The PDK used here is IHP SG13G2 with a modified .lib file: the timing, capacitance and power values were changed, while the .lef, .gds and wire RC files are unchanged. All results below are for the modified .lib, and differ from what the original PDK gives.

==> src/rtl/lattice_stream_out.sv <==
// lattice_stream_out: streams one frame of D2Q9 lattice nodes from a BRAM to
// an AXI4-Stream master. One beat carries all Q directions of one node.
// Reads are issued ahead of the stream into a small skid FIFO. The FIFO is
// sized so that every read in flight always has a slot when its data returns.
module lattice_stream_out #(
    parameter int DATA_WIDTH = 16,
    parameter int Q          = 9,
    parameter int DEPTH      = 2500,
    parameter int ADDR_WIDTH = 12,
    parameter int RD_LATENCY = 1
) (
    input  logic                         m00_axis_aclk,
    input  logic                         m00_axis_areset,
    input  logic                         start,
    input  logic [ADDR_WIDTH-1:0]        base_addr,
    output logic                         busy,
    output logic                         done,
    output logic                         rd_en,
    output logic [ADDR_WIDTH-1:0]        rd_addr,
    input  logic [Q*DATA_WIDTH-1:0]      rd_data,
    input  logic                         m00_axis_tready,
    output logic                         m00_axis_tvalid,
    output logic [Q*DATA_WIDTH-1:0]      m00_axis_tdata,
    output logic [Q*DATA_WIDTH/8-1:0]    m00_axis_tstrb,
    output logic                         m00_axis_tlast
);

    localparam int W          = Q * DATA_WIDTH;
    localparam int FIFO_DEPTH = RD_LATENCY + 2;
    localparam int PTR_W      = $clog2(FIFO_DEPTH);
    localparam int OCC_W      = $clog2(FIFO_DEPTH + 1);
    localparam int CNT_W      = $clog2(DEPTH + 1);
    localparam logic [CNT_W-1:0] LAST_IDX  = CNT_W'(DEPTH - 1);
    localparam logic [CNT_W-1:0] DEPTH_CNT = CNT_W'(DEPTH);
    localparam logic [PTR_W-1:0] PTR_LAST  = PTR_W'(FIFO_DEPTH - 1);

    typedef enum logic [1:0] {
        IDLE,
        RUN,
        DRAIN
    } state_t;

    state_t state, state_next;

    logic [ADDR_WIDTH-1:0] base_reg;
    logic [CNT_W-1:0]      rd_count;
    logic [CNT_W-1:0]      beat_count;
    logic [RD_LATENCY-1:0] in_flight;
    logic [W-1:0]          fifo_mem [FIFO_DEPTH];
    logic [PTR_W-1:0]      wr_ptr, rd_ptr;
    logic [OCC_W-1:0]      occupancy;
    logic                  accept;
    logic                  fifo_wr;
    logic                  fifo_pop;
    logic                  last_pop;

    function automatic logic [PTR_W-1:0] ptr_inc(input logic [PTR_W-1:0] p);
        return (p == PTR_LAST) ? '0 : p + PTR_W'(1);
    endfunction

    // Next-state and all combinational outputs; reads are throttled so
    // buffered plus outstanding data never exceeds the FIFO capacity.
    always_comb begin
        int pending;
        state_next      = state;
        pending         = int'(occupancy) + $countones(in_flight);
        accept          = (state == IDLE) && start;
        busy            = (state != IDLE);
        rd_en           = (state == RUN) && (rd_count < DEPTH_CNT) && (pending < FIFO_DEPTH);
        rd_addr         = base_reg + ADDR_WIDTH'(rd_count);
        fifo_wr         = in_flight[RD_LATENCY-1];
        m00_axis_tvalid = (occupancy != '0);
        m00_axis_tdata  = m00_axis_tvalid ? fifo_mem[rd_ptr] : '0;
        m00_axis_tlast  = m00_axis_tvalid && (beat_count == LAST_IDX);
        m00_axis_tstrb  = '1;
        fifo_pop        = m00_axis_tvalid && m00_axis_tready;
        last_pop        = fifo_pop && (beat_count == LAST_IDX);
        case (state)
            IDLE:    if (start) state_next = RUN;
            RUN:     if (rd_en && (rd_count == LAST_IDX)) state_next = DRAIN;
            DRAIN:   if (last_pop) state_next = IDLE;
            default: state_next = IDLE;
        endcase
    end

    // State register, frame counters and the one-cycle done pulse.
    always_ff @(posedge m00_axis_aclk) begin
        if (m00_axis_areset) begin
            state      <= IDLE;
            base_reg   <= '0;
            rd_count   <= '0;
            beat_count <= '0;
            done       <= 1'b0;
        end else begin
            state <= state_next;
            done  <= (state == DRAIN) && last_pop;
            if (accept) begin
                base_reg   <= base_addr;
                rd_count   <= '0;
                beat_count <= '0;
            end else begin
                if (rd_en)    rd_count   <= rd_count + CNT_W'(1);
                if (fifo_pop) beat_count <= beat_count + CNT_W'(1);
            end
        end
    end

    // Tracks reads in flight so returning data is captured exactly RD_LATENCY
    // cycles after its read; clearing it on reset drops stale returns.
    always_ff @(posedge m00_axis_aclk) begin
        if (m00_axis_areset) begin
            in_flight <= '0;
        end else begin
            in_flight[0] <= rd_en;
            for (int i = 1; i < RD_LATENCY; i++) begin
                in_flight[i] <= in_flight[i-1];
            end
        end
    end

    // FIFO pointers and occupancy; simultaneous write and pop leave it unchanged.
    always_ff @(posedge m00_axis_aclk) begin
        if (m00_axis_areset) begin
            wr_ptr    <= '0;
            rd_ptr    <= '0;
            occupancy <= '0;
        end else begin
            if (fifo_wr)  wr_ptr <= ptr_inc(wr_ptr);
            if (fifo_pop) rd_ptr <= ptr_inc(rd_ptr);
            if (fifo_wr && !fifo_pop) occupancy <= occupancy + OCC_W'(1);
            else if (!fifo_wr && fifo_pop) occupancy <= occupancy - OCC_W'(1);
        end
    end

    // FIFO storage; contents need no reset because occupancy gates visibility.
    always_ff @(posedge m00_axis_aclk) begin
        if (fifo_wr) fifo_mem[wr_ptr] <= rd_data;
    end

endmodule
==> config.mk <==
export PLATFORM = ihp-sg13g2
export DESIGN_NAME = lattice_stream_out
export DESIGN_NICKNAME = d
export VERILOG_FILES = /design/src/rtl/lattice_stream_out.sv
export SDC_FILE = /design/constraint.sdc
export NUM_CORES = 1
export LEC_CHECK = 0
export ABC_AREA = 1
export BUFFER_PORTS_ARGS = -buffer_cell sg13g2_buf_2
export CAP_MARGIN = 20
export CORE_MARGIN = 20
export CORE_UTILIZATION = 57
export CTS_CLUSTER_SIZE = 4
export DETAILED_ROUTE_END_ITERATION = 12
export LIB_FILES = /design/modified/sg13g2_stdcell_typ_1p20V_25C.lib
export PLACE_DENSITY = 0.82
export SYNTH_ARGS = -nofsm -noshare
export SYNTH_HDL_FRONTEND = slang
export SYNTH_SLANG_ARGS = --single-unit
==> constraint.sdc <==
create_clock -name m00_axis_aclk -period 1.79 [get_ports m00_axis_aclk]
set_input_delay 0.0895 -clock m00_axis_aclk [delete_from_list [all_inputs] [get_ports m00_axis_aclk]]
set_output_delay 0.0895 -clock m00_axis_aclk [all_outputs]
set_load 0.1 [all_outputs]
==> ihp-sg13g2_excerpts/config.mk <==
# From ihp-sg13g2/config.mk (excerpt)
# A value set with ?= is a default, which the design's own settings replace.
export DONT_USE_CELLS += \
sg13g2_lgcp_1 \
sg13g2_sighold \
sg13g2_slgcp_1 \
sg13g2_dfrbp_2
export CORE_MARGIN ?= 17.5
export PLACE_DENSITY ?= 0.65
export MIN_ROUTING_LAYER    ?= Metal2
export MAX_ROUTING_LAYER    ?= Metal5
==> ihp-sg13g2_excerpts/tech.lef <==
# From ihp-sg13g2/lef/sg13g2_tech.lef (excerpt)
LAYER Metal2
  TYPE ROUTING ;
  DIRECTION VERTICAL ;
  PITCH 0.48 ;
  WIDTH 0.20 ;
END Metal2
LAYER Metal3
  TYPE ROUTING ;
  DIRECTION HORIZONTAL ;
  PITCH 0.42 ;
  WIDTH 0.20 ;
END Metal3
LAYER Metal4
  TYPE ROUTING ;
  DIRECTION VERTICAL ;
  PITCH 0.48 ;
  WIDTH 0.20 ;
END Metal4
LAYER Metal5
  TYPE ROUTING ;
  DIRECTION HORIZONTAL ;
  PITCH 0.42 ;
  WIDTH 0.20 ;
END Metal5
# From ihp-sg13g2/lef/sg13g2_stdcell.lef (excerpt)
SITE CoreSite
  CLASS CORE ;
  SIZE 0.48 BY 3.78 ;
END CoreSite
==> ihp-sg13g2_excerpts/setRC.tcl <==
# From ihp-sg13g2/setRC.tcl (excerpt)
# kohm/um and pF/um, for estimates until the routed wires are extracted.
set_layer_rc -layer Metal2 -resistance 2.53519E-03 -capacitance 1.69121E-04
set_layer_rc -layer Metal3 -resistance 1.54329E-03 -capacitance 1.82832E-04
set_layer_rc -layer Metal4 -resistance 6.31424E-04 -capacitance 1.66454E-04
set_layer_rc -layer Metal5 -resistance 6.84051E-04 -capacitance 8.57431E-05
set_wire_rc -signal -resistance 2.07259E-03 -capacitance 1.73072E-04
set_wire_rc -clock -resistance 2.48603E-03 -capacitance 1.44812E-04
==> ihp-sg13g2_excerpts/modified/cells.lib <==
/* modified .lib: these are not the original PDK's values */
/* Excerpt of the modified library that the flow read. It holds, for a selection of cell families,
   the type with the most total area after synthesis. Some cells of the worst setup path after
   layout are included. Delay tables are given for some arcs of that path, cut to the rows and
   columns near its slews and loads. The other tables are samples, cut to their first index points.
   Other cells, attributes and tables are omitted. */
/* /design/modified/sg13g2_stdcell_typ_1p20V_25C.lib (modified) */
library (sg13g2_stdcell_typ_1p20V_25C) {
  delay_model : table_lookup;
  capacitive_load_unit (1,pf);
  leakage_power_unit : "1pW";
  time_unit : "1ns";
  voltage_unit : "1V";
  nom_voltage : 1.2;
  power_lut_template (POWER_7x7ds1) {
    variable_1 : input_transition_time;
    variable_2 : total_output_net_capacitance;
  }
  lu_table_template (TIMING_DELAY_7x7ds1) {
    variable_1 : input_net_transition;
    variable_2 : total_output_net_capacitance;
  }
  power_lut_template (passive_POWER_7x1ds1) {
    variable_1 : input_transition_time;
  }
  cell (sg13g2_a21oi_1) {
    area : 9.072;
    cell_leakage_power : 152.254;
    pin (Y) {
      direction : "output";
      function : "!((A1*A2)+B1)";
      internal_power () {
        related_pin : "B1";
        rise_power (POWER_7x7ds1) {
          index_1 ("0.0186, 0.0966");
          index_2 ("0.001, 0.0234, 0.039");
          values ( \
            "0.00440956, 0.00528936, 0.0052082", \
            "0.00429268, 0.00480002, 0.00489446" \
          );
        }
      }
    }
    pin (A1) {
      direction : "input";
      capacitance : 0.00406879;
    }
    pin (A2) {
      direction : "input";
      capacitance : 0.00411681;
    }
    pin (B1) {
      direction : "input";
      capacitance : 0.00388569;
    }
  }
  cell (sg13g2_a21oi_2) {
    area : 14.5152;
    pin (Y) {
      direction : "output";
      function : "!((A1*A2)+B1)";
      timing () {
        related_pin : "A1";
        timing_sense : negative_unate;
        timing_type : combinational;
        cell_rise (TIMING_DELAY_7x7ds1) {
          index_1 ("0.0186, 0.0966, 0.174");
          index_2 ("0.001, 0.0468");
          values ( \
            "0.0320169, 0.13389", \
            "0.0504734, 0.15817", \
            "0.0601797, 0.178516" \
          );
        }
      }
    }
    pin (A1) {
      direction : "input";
      capacitance : 0.0078476;
    }
    pin (A2) {
      direction : "input";
      capacitance : 0.00820838;
    }
    pin (B1) {
      direction : "input";
      capacitance : 0.00761415;
    }
  }
  cell (sg13g2_and3_1) {
    area : 12.7008;
    cell_leakage_power : 214.127;
    pin (X) {
      direction : "output";
      function : "(A*B*C)";
      timing () {
        related_pin : "A";
        timing_sense : positive_unate;
        timing_type : combinational;
        cell_rise (TIMING_DELAY_7x7ds1) {
          index_1 ("0.0186, 0.0966");
          index_2 ("0.001, 0.0234, 0.039");
          values ( \
            "0.116871, 0.21516, 0.272312", \
            "0.15821, 0.257163, 0.31469" \
          );
        }
      }
    }
    pin (A) {
      direction : "input";
      capacitance : 0.00266251;
    }
    pin (B) {
      direction : "input";
      capacitance : 0.00264013;
    }
    pin (C) {
      direction : "input";
      capacitance : 0.0026486;
    }
  }
  cell (sg13g2_buf_1) {
    area : 7.2576;
    cell_leakage_power : 176.507;
    pin (X) {
      direction : "output";
      function : "A";
    }
    pin (A) {
      direction : "input";
      capacitance : 0.00219549;
    }
  }
  cell (sg13g2_buf_2) {
    area : 9.072;
    pin (X) {
      direction : "output";
      function : "A";
      timing () {
        related_pin : "A";
        timing_sense : positive_unate;
        timing_type : combinational;
        cell_rise (TIMING_DELAY_7x7ds1) {
          index_1 ("0.0186, 0.0966, 0.174");
          index_2 ("0.001, 0.0468, 0.078");
          values ( \
            "0.045976, 0.103486, 0.139373", \
            "0.0766769, 0.135073, 0.170921", \
            "0.0965411, 0.156152, 0.192055" \
          );
        }
      }
    }
    pin (A) {
      direction : "input";
      capacitance : 0.00254068;
    }
  }
  cell (sg13g2_dfrbpq_1) {
    area : 48.9888;
    cell_leakage_power : 709.617;
    pin (Q) {
      direction : "output";
      function : "IQ";
    }
    pin (CLK) {
      direction : "input";
      capacitance : 0.00357289;
      internal_power () {
        rise_power (passive_POWER_7x1ds1) {
          index_1 ("0.0186, 0.0966");
          values ( \
            "0.0115991, 0.0111935" \
          );
        }
      }
    }
    pin (D) {
      direction : "input";
      capacitance : 0.00183131;
    }
    pin (RESET_B) {
      direction : "input";
      capacitance : 0.00656179;
    }
    ff (IQ,IQN) {
      clear : "RESET_B'";
      clocked_on : "CLK";
      next_state : "D";
    }
  }
  cell (sg13g2_dfrbpq_2) {
    area : 50.8032;
    pin (Q) {
      direction : "output";
      function : "IQ";
      timing () {
        related_pin : "CLK";
        timing_sense : non_unate;
        timing_type : rising_edge;
        cell_rise (TIMING_DELAY_7x7ds1) {
          index_1 ("0.0186, 0.0966");
          index_2 ("0.001, 0.0468");
          values ( \
            "0.125609, 0.179434", \
            "0.153771, 0.207589" \
          );
        }
      }
    }
    pin (CLK) {
      direction : "input";
      capacitance : 0.00358499;
    }
    pin (D) {
      direction : "input";
      capacitance : 0.00183603;
    }
    pin (RESET_B) {
      direction : "input";
      capacitance : 0.00661863;
    }
    ff (IQ,IQN) {
      clear : "RESET_B'";
      clocked_on : "CLK";
      next_state : "D";
    }
  }
  cell (sg13g2_inv_1) {
    area : 5.4432;
    cell_leakage_power : 91.9847;
    pin (Y) {
      direction : "output";
      function : "!(A)";
      timing () {
        related_pin : "A";
        timing_sense : negative_unate;
        timing_type : combinational;
        cell_rise (TIMING_DELAY_7x7ds1) {
          index_1 ("0.0186, 0.0966");
          index_2 ("0.001, 0.0234, 0.039");
          values ( \
            "0.0207703, 0.0857459, 0.129418", \
            "0.0402317, 0.128653, 0.174065" \
          );
        }
      }
    }
    pin (A) {
      direction : "input";
      capacitance : 0.00392841;
    }
  }
  cell (sg13g2_nand2_1) {
    area : 7.2576;
    cell_leakage_power : 80.4331;
    pin (Y) {
      direction : "output";
      function : "!(A*B)";
    }
    pin (A) {
      direction : "input";
      capacitance : 0.0040403;
    }
    pin (B) {
      direction : "input";
      capacitance : 0.00416937;
    }
  }
  cell (sg13g2_nand3_1) {
    area : 9.072;
    pin (Y) {
      direction : "output";
      function : "!(A*B*C)";
      timing () {
        related_pin : "A";
        timing_sense : negative_unate;
        timing_type : combinational;
        cell_fall (TIMING_DELAY_7x7ds1) {
          index_1 ("0.0966, 0.174");
          index_2 ("0.001, 0.0234");
          values ( \
            "0.0853873, 0.26701", \
            "0.105329, 0.310365" \
          );
        }
      }
    }
    pin (A) {
      direction : "input";
      capacitance : 0.00403168;
    }
    pin (B) {
      direction : "input";
      capacitance : 0.00421329;
    }
    pin (C) {
      direction : "input";
      capacitance : 0.00417084;
    }
  }
  cell (sg13g2_nor2_1) {
    area : 7.2576;
    cell_leakage_power : 124.385;
    pin (Y) {
      direction : "output";
      function : "!(A+B)";
      timing () {
        related_pin : "A";
        timing_sense : negative_unate;
        timing_type : combinational;
        cell_rise (TIMING_DELAY_7x7ds1) {
          index_1 ("0.0186, 0.0966, 0.174");
          index_2 ("0.001, 0.0234");
          values ( \
            "0.049918, 0.205771", \
            "0.0780766, 0.242808", \
            "0.0933769, 0.275123" \
          );
        }
      }
    }
    pin (A) {
      direction : "input";
      capacitance : 0.00407451;
    }
    pin (B) {
      direction : "input";
      capacitance : 0.00391154;
    }
  }
  cell (sg13g2_o21ai_1) {
    area : 9.072;
    cell_leakage_power : 115.242;
    pin (Y) {
      direction : "output";
      function : "!((A1+A2)*B1)";
      timing () {
        related_pin : "A2";
        timing_sense : negative_unate;
        timing_type : combinational;
        cell_rise (TIMING_DELAY_7x7ds1) {
          index_1 ("0.0186, 0.0966");
          index_2 ("0.001, 0.0234");
          values ( \
            "0.0497112, 0.183909", \
            "0.0747128, 0.214193" \
          );
        }
      }
      internal_power () {
        related_pin : "B1";
        rise_power (POWER_7x7ds1) {
          index_1 ("0.0186, 0.0966");
          index_2 ("0.001, 0.0234");
          values ( \
            "0.0032624, 0.00425173", \
            "0.00296696, 0.00379705" \
          );
        }
      }
    }
    pin (A1) {
      direction : "input";
      capacitance : 0.00397843;
    }
    pin (A2) {
      direction : "input";
      capacitance : 0.00394191;
    }
    pin (B1) {
      direction : "input";
      capacitance : 0.00378736;
    }
  }
  cell (sg13g2_tiehi) {
    area : 7.2576;
    cell_leakage_power : 87.6798;
    pin (L_HI) {
      direction : "output";
      function : "1";
    }
  }
  cell (sg13g2_xnor2_1) {
    area : 14.5152;
    cell_leakage_power : 165.552;
    pin (Y) {
      direction : "output";
      function : "!(A^B)";
      timing () {
        related_pin : "A";
        timing_sense : non_unate;
        timing_type : combinational;
        cell_rise (TIMING_DELAY_7x7ds1) {
          index_1 ("0.0186, 0.0966, 0.174");
          index_2 ("0.001, 0.0234, 0.039");
          values ( \
            "0.0598357, 0.205057, 0.303982", \
            "0.0901316, 0.240441, 0.339767", \
            "0.108952, 0.271004, 0.371187" \
          );
        }
      }
    }
    pin (A) {
      direction : "input";
      capacitance : 0.00770185;
    }
    pin (B) {
      direction : "input";
      capacitance : 0.00697098;
    }
  }
}
Results with the modified .lib:
== Word level (Yosys, flattened, before mapping) ==
Memories as Yosys holds them, arrays and structs flattened. A register that Yosys moved wholly into a read port is not among the register bits.
Index checks and enable logic that the tools add are counted.

* Register bits after elaboration: 46
* Bits in writable memories: 432
* Input bits: 160
* Output and inout bits: 179
* Logic and storage cells: 60
* Memories: 1

{| class="wikitable"
|+ Memories
! memory !! depth !! width !! read ports !! clocked after memory_dff !! wr ports !! line !! RTL
|-
| fifo_mem || 3 || 144 || 1 || 1 || 1 || 49 || <nowiki>logic [W-1:0] fifo_mem [FIFO_DEPTH];</nowiki>
|}

* Add/sub/neg operators: 8
* $lt $le $gt $ge: 2
* Equality and inequality tests: 9
* Multiplexer cells: 13
* Reductions and logical operators: 18

{| class="wikitable"
|+ Operators by type and width
! kind !! number
|-
| $mux W144 || 1
|-
| $add A12 B1 Y12 const B || 2
|-
| $eq A12 B12 Y1 const B || 2
|-
| $mux W2 || 9
|-
| $add A12 B12 Y12 || 1
|-
| $lt A12 B12 Y1 const B || 1
|-
| $logic_and A1 B1 Y1 || 10
|-
| $add A2 B1 Y2 const B || 3
|-
| $eq A2 B2 Y1 const B || 3
|-
| $pmux W2 S3 || 1
|-
| $reduce_bool A2 Y1 || 3
|-
| $ne A2 B2 Y1 const B || 2
|-
| $add A2 B1 Y3 || 1
|-
| $lt A3 B2 Y1 const B || 1
|-
| $reduce_and A3 Y1 || 1
|-
| $eq A2 B1 Y1 const B || 1
|-
| $logic_not A1 Y1 || 2
|-
| $logic_not A2 Y1 || 1
|-
| $mux W1 || 2
|-
| $ne A2 B1 Y1 const B || 1
|-
| $reduce_or A2 Y1 || 1
|-
| $sub A2 B1 Y2 const B || 1
|}

== Depth between registers and ports, before layout ==
* Word-level depth: 6
* Depth in mapped cells: 15
* Depth with buffers taken out: 13

== Least setup slack after synthesis ==
OpenSTA, ideal clock, no wires.

* Path kind: flip-flop to output port
* From: register rd_count[0]
* To: output rd_addr[10]
* Arrival: 1965 ps
* Data required time: 1701 ps
* Setup slack: -265 ps
* Cell stages (with the launch flop): 13
* Path buffers: 1
* Path through: dfrbpq_1 -> buf_2 -> nand2_1 -> o21ai_1 -> a21oi_1 -> o21ai_1 -> a21oi_1 -> o21ai_1 -> nand2_1 -> a21oi_1 -> nand2_1 -> a21oi_1 -> xnor2_1

* Longest elaborated chain between the ends: 1

{| class="wikitable"
|+ Ends and longest elaborated chain
! element !! line !! RTL
|-
| start: declaration || 46 || <nowiki>logic [CNT_W-1:0] rd_count;</nowiki>
|-
| start signal: assignment || 102 || <nowiki>if (rd_en) rd_count <= rd_count + CNT_W'(1);</nowiki>
|-
| $add A12 B12 Y12 || 70 || <nowiki>rd_addr = base_reg + ADDR_WIDTH'(rd_count);</nowiki>
|-
| end: declaration || 19 || <nowiki>output logic [ADDR_WIDTH-1:0] rd_addr,</nowiki>
|}

No other way between the ends.

== Worst setup path in the final report ==
* From: register base_reg[0]
* To: output rd_addr[11]

* Longest elaborated chain between the ends: 1

{| class="wikitable"
|+ Ends and longest elaborated chain
! element !! line !! RTL
|-
| start: declaration || 45 || <nowiki>logic [ADDR_WIDTH-1:0] base_reg;</nowiki>
|-
| start signal: assignment || 98 || <nowiki>base_reg <= base_addr;</nowiki>
|-
| $add A12 B12 Y12 || 70 ||
|}

No other way between the ends.

== Use of the excerpt's cells after synthesis ==
{| class="wikitable"
|+ Cells by type
! cell type !! number !! total area (sq um)
|-
| dfrbpq_1 || 480 || 23514.6
|-
| a21oi_1 || 594 || 5388.8
|-
| o21ai_1 || 304 || 2757.9
|-
| nor2_1 || 359 || 2605.5
|-
| buf_1 || 215 || 1560.4
|-
| nand2_1 || 179 || 1299.1
|-
| inv_1 || 188 || 1023.3
|-
| xnor2_1 || 11 || 159.7
|-
| buf_2 || 6 || 54.4
|-
| and3_1 || 3 || 38.1
|-
| nand3_1 || 4 || 36.3
|-
| tiehi || 1 || 7.3
|-
| types not in the excerpt (15) || 219 || 2171.8
|-
| all cells || 2563 || 40617.2
|}

== Cell delays on the worst setup path of the routed design ==
With extracted wires. A load is pins plus wire; the timer also models wire resistance, so a delay can differ from the table's value at that load.

* Path kind: flip-flop to output port
* Clock arrival at the launching flip-flop: 0.3764 ns

{| class="wikitable"
|+ Arc by arc
! cell type !! timing arc !! edge in and out !! input wire delay (ns) !! slew at the input (ns) !! load (pF) !! arc delay (ns) !! output arrival (ns)
|-
| dfrbpq_2 || CLK to Q || rise to rise || 0.0000 || 0.0166 || 0.0136 || 0.1396 || 0.5161
|-
| nand2_2 || B to Y || rise to fall || 0.0002 || 0.0308 || 0.0125 || 0.0771 || 0.5933
|-
| o21ai_1 || A2 to Y || fall to rise || 0.0002 || 0.0610 || 0.0102 || 0.1198 || 0.7134
|-
| buf_2 || A to X || rise to rise || 0.0002 || 0.1147 || 0.0181 || 0.1031 || 0.8166
|-
| a21oi_2 || A2 to Y || rise to fall || 0.0004 || 0.0408 || 0.0121 || 0.0546 || 0.8716
|-
| o21ai_1 || A1 to Y || fall to rise || 0.0002 || 0.0424 || 0.0158 || 0.1531 || 1.0249
|-
| a21oi_2 || A1 to Y || rise to fall || 0.0002 || 0.1575 || 0.0097 || 0.0760 || 1.1011
|-
| buf_1 || A to X || fall to fall || 0.0001 || 0.0515 || 0.0117 || 0.0764 || 1.1776
|-
| o21ai_1 || A2 to Y || fall to rise || 0.0002 || 0.0372 || 0.0115 || 0.1193 || 1.2970
|-
| nand3_1 || A to Y || rise to fall || 0.0002 || 0.1248 || 0.0048 || 0.1252 || 1.4224
|-
| buf_2 || A to X || fall to fall || 0.0000 || 0.0973 || 0.0230 || 0.1046 || 1.5270
|-
| a21oi_2 || A1 to Y || fall to rise || 0.0003 || 0.0398 || 0.0157 || 0.0701 || 1.5974
|-
| o21ai_1 || A2 to Y || rise to fall || 0.0002 || 0.0718 || 0.0109 || 0.0852 || 1.6828
|-
| xnor2_1 || A to Y || fall to rise || 0.0002 || 0.0790 || 0.0137 || 0.1678 || 1.8509
|-
| buf_8 || A to X || rise to rise || 0.0003 || 0.1764 || 0.1070 || 0.1312 || 1.9824
|}

* Arrival: 1.9851 ns
* Data required time: 1.7005 ns
* Setup slack: -0.2846 ns

Results with the modified .lib:
==> flow_summary.toml <==
[sta]
setup_viol = 7
slew_headroom_pct = 88.7
finalCriticalPeriod_ns = 2.07
slew_violations = 0
fin_crit_sh_pct = 116
skew_ns = 0.00912
hold_viol_final = 0
rsz0062_at_grt = "yes"
tns_ns = -1.14
fmax_ghz = 0.482
worst_slack_ns = -0.285
drv_fanout = 1
tightest_slew_ns = 0.284

[cells_and_area]
layout-drive-gt1-share_pct = 15.1
largest_reg_flops = 432
syn2layout_area_growth_pct = 44.0
antenna_cells = 0
final_cell_mix = "a21oi_1 (589), tiehi (498), dfrbpq_1 (473)"
fillers = 2054
final_core_util_pct = 84.2
fin_nets = 4017
mostFrequentLayoutCell = "a21oi_1"
top_register = "fifo_mem"

[setup_path]
crit_path_end_kind = "output pin"
crit_fanout = 2
arrival_ns = 1.99
worstRegToRegCells = 14
worstReg2RegEnd = "beat_count[11]"
r2r-start = "occupancy[0]"
crit_required_ns = 1.70
r2r_slack_ns = 0.06
criticalPathCategory = "register to output pin"
startpoint_type = "register"

[placement]
hpwl_um = 65100
place_congestion = 0.565
place.port_buffers = 320

[synthesis]
ys_ff_latch = 480
synth.avg_cell_area_um2 = 15.8
syn_area_um2 = 40600
ys_types = 27
synth_seq_area_share_pct = 57.9
netlist_instances = 2563
ys.warnings.count = 1

[die]
coreArea_um2 = 69500
start_util_pct = 58.5
die-area_um2 = 94200
ioPinCount = 339
die_w_um = 307
rows = 69
taps = 0
die_h_um = 307

[drt]
drt_iter0_drc = 1986
drt.antenna.violating_nets = 0
viasPerCell = 6.13
drc = 0
firstDrtPassIters = 5
post_drt_wl_per_cell_um = 29.2
routed_wl_um = 113000
route.vias.total = 23663

[power_and_ir_drop]
ir_drop_v = 0.0132
p_per_area_nw_per_um2 = 802
intPower_mw = 35.9
pwr-share-clk_pct = 42.4
p_comb_share_pct = 17.1
power_frac_seq_pct = 40.5
power.leakage_nw = 1960
swShare_pct = 23.5
p_sw_mw = 11.0

[clock_network]
clock_latency_ns = 0.38
cts_buffers = 169
htreeDepth = 5
clock_sinks = 480
cts_tree = "built"
clockBufferDepth = 4
cts_root_buf = "buf_8"
clkTransAtPathRegs_ns = 0.02

[global_route]
grt_pass1_wl_um = 167000
grt_use_total_pct = 15.1
grt_pass1_vias = 22443
antenna_found_initial = 0
grt_max_degree = 17
overflow = 0

[worst_hold_path]
hp-start = "start"
min_path_cells = 4
hp-class = "input pin to register"
min_to = "state[0]"

[flow_run]
drv_cap = 0

[outcome]
violations = "fanout limit, setup timing"
run_status = "complete, but fails checks"
-- critical path: stages, from the launching register on --
cell and delay [ns]:
dfrbpq_2 0.14, nand2_2 0.08, o21ai_1 0.12, buf_2 0.10, a21oi_2 0.05, o21ai_1 0.15, a21oi_2 0.08, buf_1 0.08
o21ai_1 0.12, nand3_1 0.13, buf_2 0.10, a21oi_2 0.07, o21ai_1 0.09, xnor2_1 0.17, buf_8 0.13
-- synthesized netlist by cell type --
master / number / share of area, %
tiehi: 1 / 0.018
a21o_1: 1 / 0.031
nor3_1: 28 / 0.63
nand2_1: 179 / 3.2
buf_2: 6 / 0.13
nand4_1: 3 / 0.080
inv_4: 3 / 0.080
xor2_1: 8 / 0.29
nor2b_1: 151 / 3.4
buf_8: 2 / 0.12
and3_1: 3 / 0.094
nand3_1: 4 / 0.089
nor4_2: 2 / 0.11
o21ai_1: 304 / 6.8
nand2_2: 7 / 0.19
nor2_1: 359 / 6.4
inv_1: 188 / 2.5
buf_1: 215 / 3.8
a21oi_1: 594 / 13
nor2_2: 2 / 0.054
a221oi_1: 1 / 0.036
nand3b_1: 1 / 0.031
nor4_1: 2 / 0.054
nor3_2: 6 / 0.24
dfrbpq_1: 480 / 58
nand2b_1: 2 / 0.045
xnor2_1: 11 / 0.39
-- kinds of logic (layout without fill, tap and decap cells) --
kind of cell	count (synthesis)	in the layout	synth area share, %
compound gates	900	900	20.1
xor+xnor	19	19	0.679
buf+inv	414	1217	6.69
flops	480	480	57.9
other cells	1	498	0.0179
simple gates	749	749	14.6
-- power by group through the flow --
stage                     registers [mW]  logic (mW)  clock network [mW]
final                               19.0        8.01                19.9
after CTS                           18.9        7.67                19.7
after global placement              18.8        7.05                   0
after detailed placement            18.9        7.24                   0
after global routing                19.1        8.47                20.4
after floorplan                     18.6        5.81                   0
-- cell type report --
type | count | area (µm²) | share of cell area [%]
tie | 498 | 3610 | 6.18
sequential | 480 | 23500 | 40.2
timing repair buffer | 849 | 8540 | 14.6
inverter | 191 | 1060 | 1.81
multi-input combinational | 1668 | 14400 | 24.7
clock buffer | 177 | 7310 | 12.5
-- stage by stage --
stage,total power [mW],std cells,area [µm²],worst slack (ns),hold slack (ns)
3_3_place_gp,25.9,3453,47800,0.117,0.239
3_5_place_dp,26.1,3453,47800,0.0614,0.242
2_1_floorplan,24.5,3060,44300,-0.222,0.206
4_1_cts,46.2,3855,58300,-0.0386,0.00639
5_1_grt,47.9,3863,58500,-0.381,0.0680
6_report,46.9,3863,58500,-0.285,0.0963
-- per-layer routing --
layer,wire length (µm),track usage (%),vias to the layer above
Metal1,-,-,10923
Metal2,59700,41.1,11171
Metal3,42700,20.1,1535
Metal4,10300,1.50,34
Metal5,218,0.0291,-
-- worst max-delay path by stage --
stage           startpoint     endpoint  cells after the start  slack (ns)
2_1_floorplan  rd_count[0]  rd_addr[10]                     12       -0.22
3_3_place_gp   base_reg[0]  rd_addr[10]                     12        0.12
3_5_place_dp   base_reg[0]  rd_addr[10]                     12        0.06
4_1_cts        rd_count[0]  rd_addr[10]                     13       -0.04
5_1_grt        base_reg[0]  rd_addr[11]                     14       -0.38
6_report       base_reg[0]  rd_addr[11]                     14       -0.28
-- repair_timing --
item	CTS	global route
pin swaps	12	21
setup endpoints to repair	51	51
setup buffers	66	22
resized for setup	28	21
hold buffers	160	0
endpoints found under the hold margin	448	0
gates cloned	0	0
No activity file was read; power rests on OpenSTA's default activity.
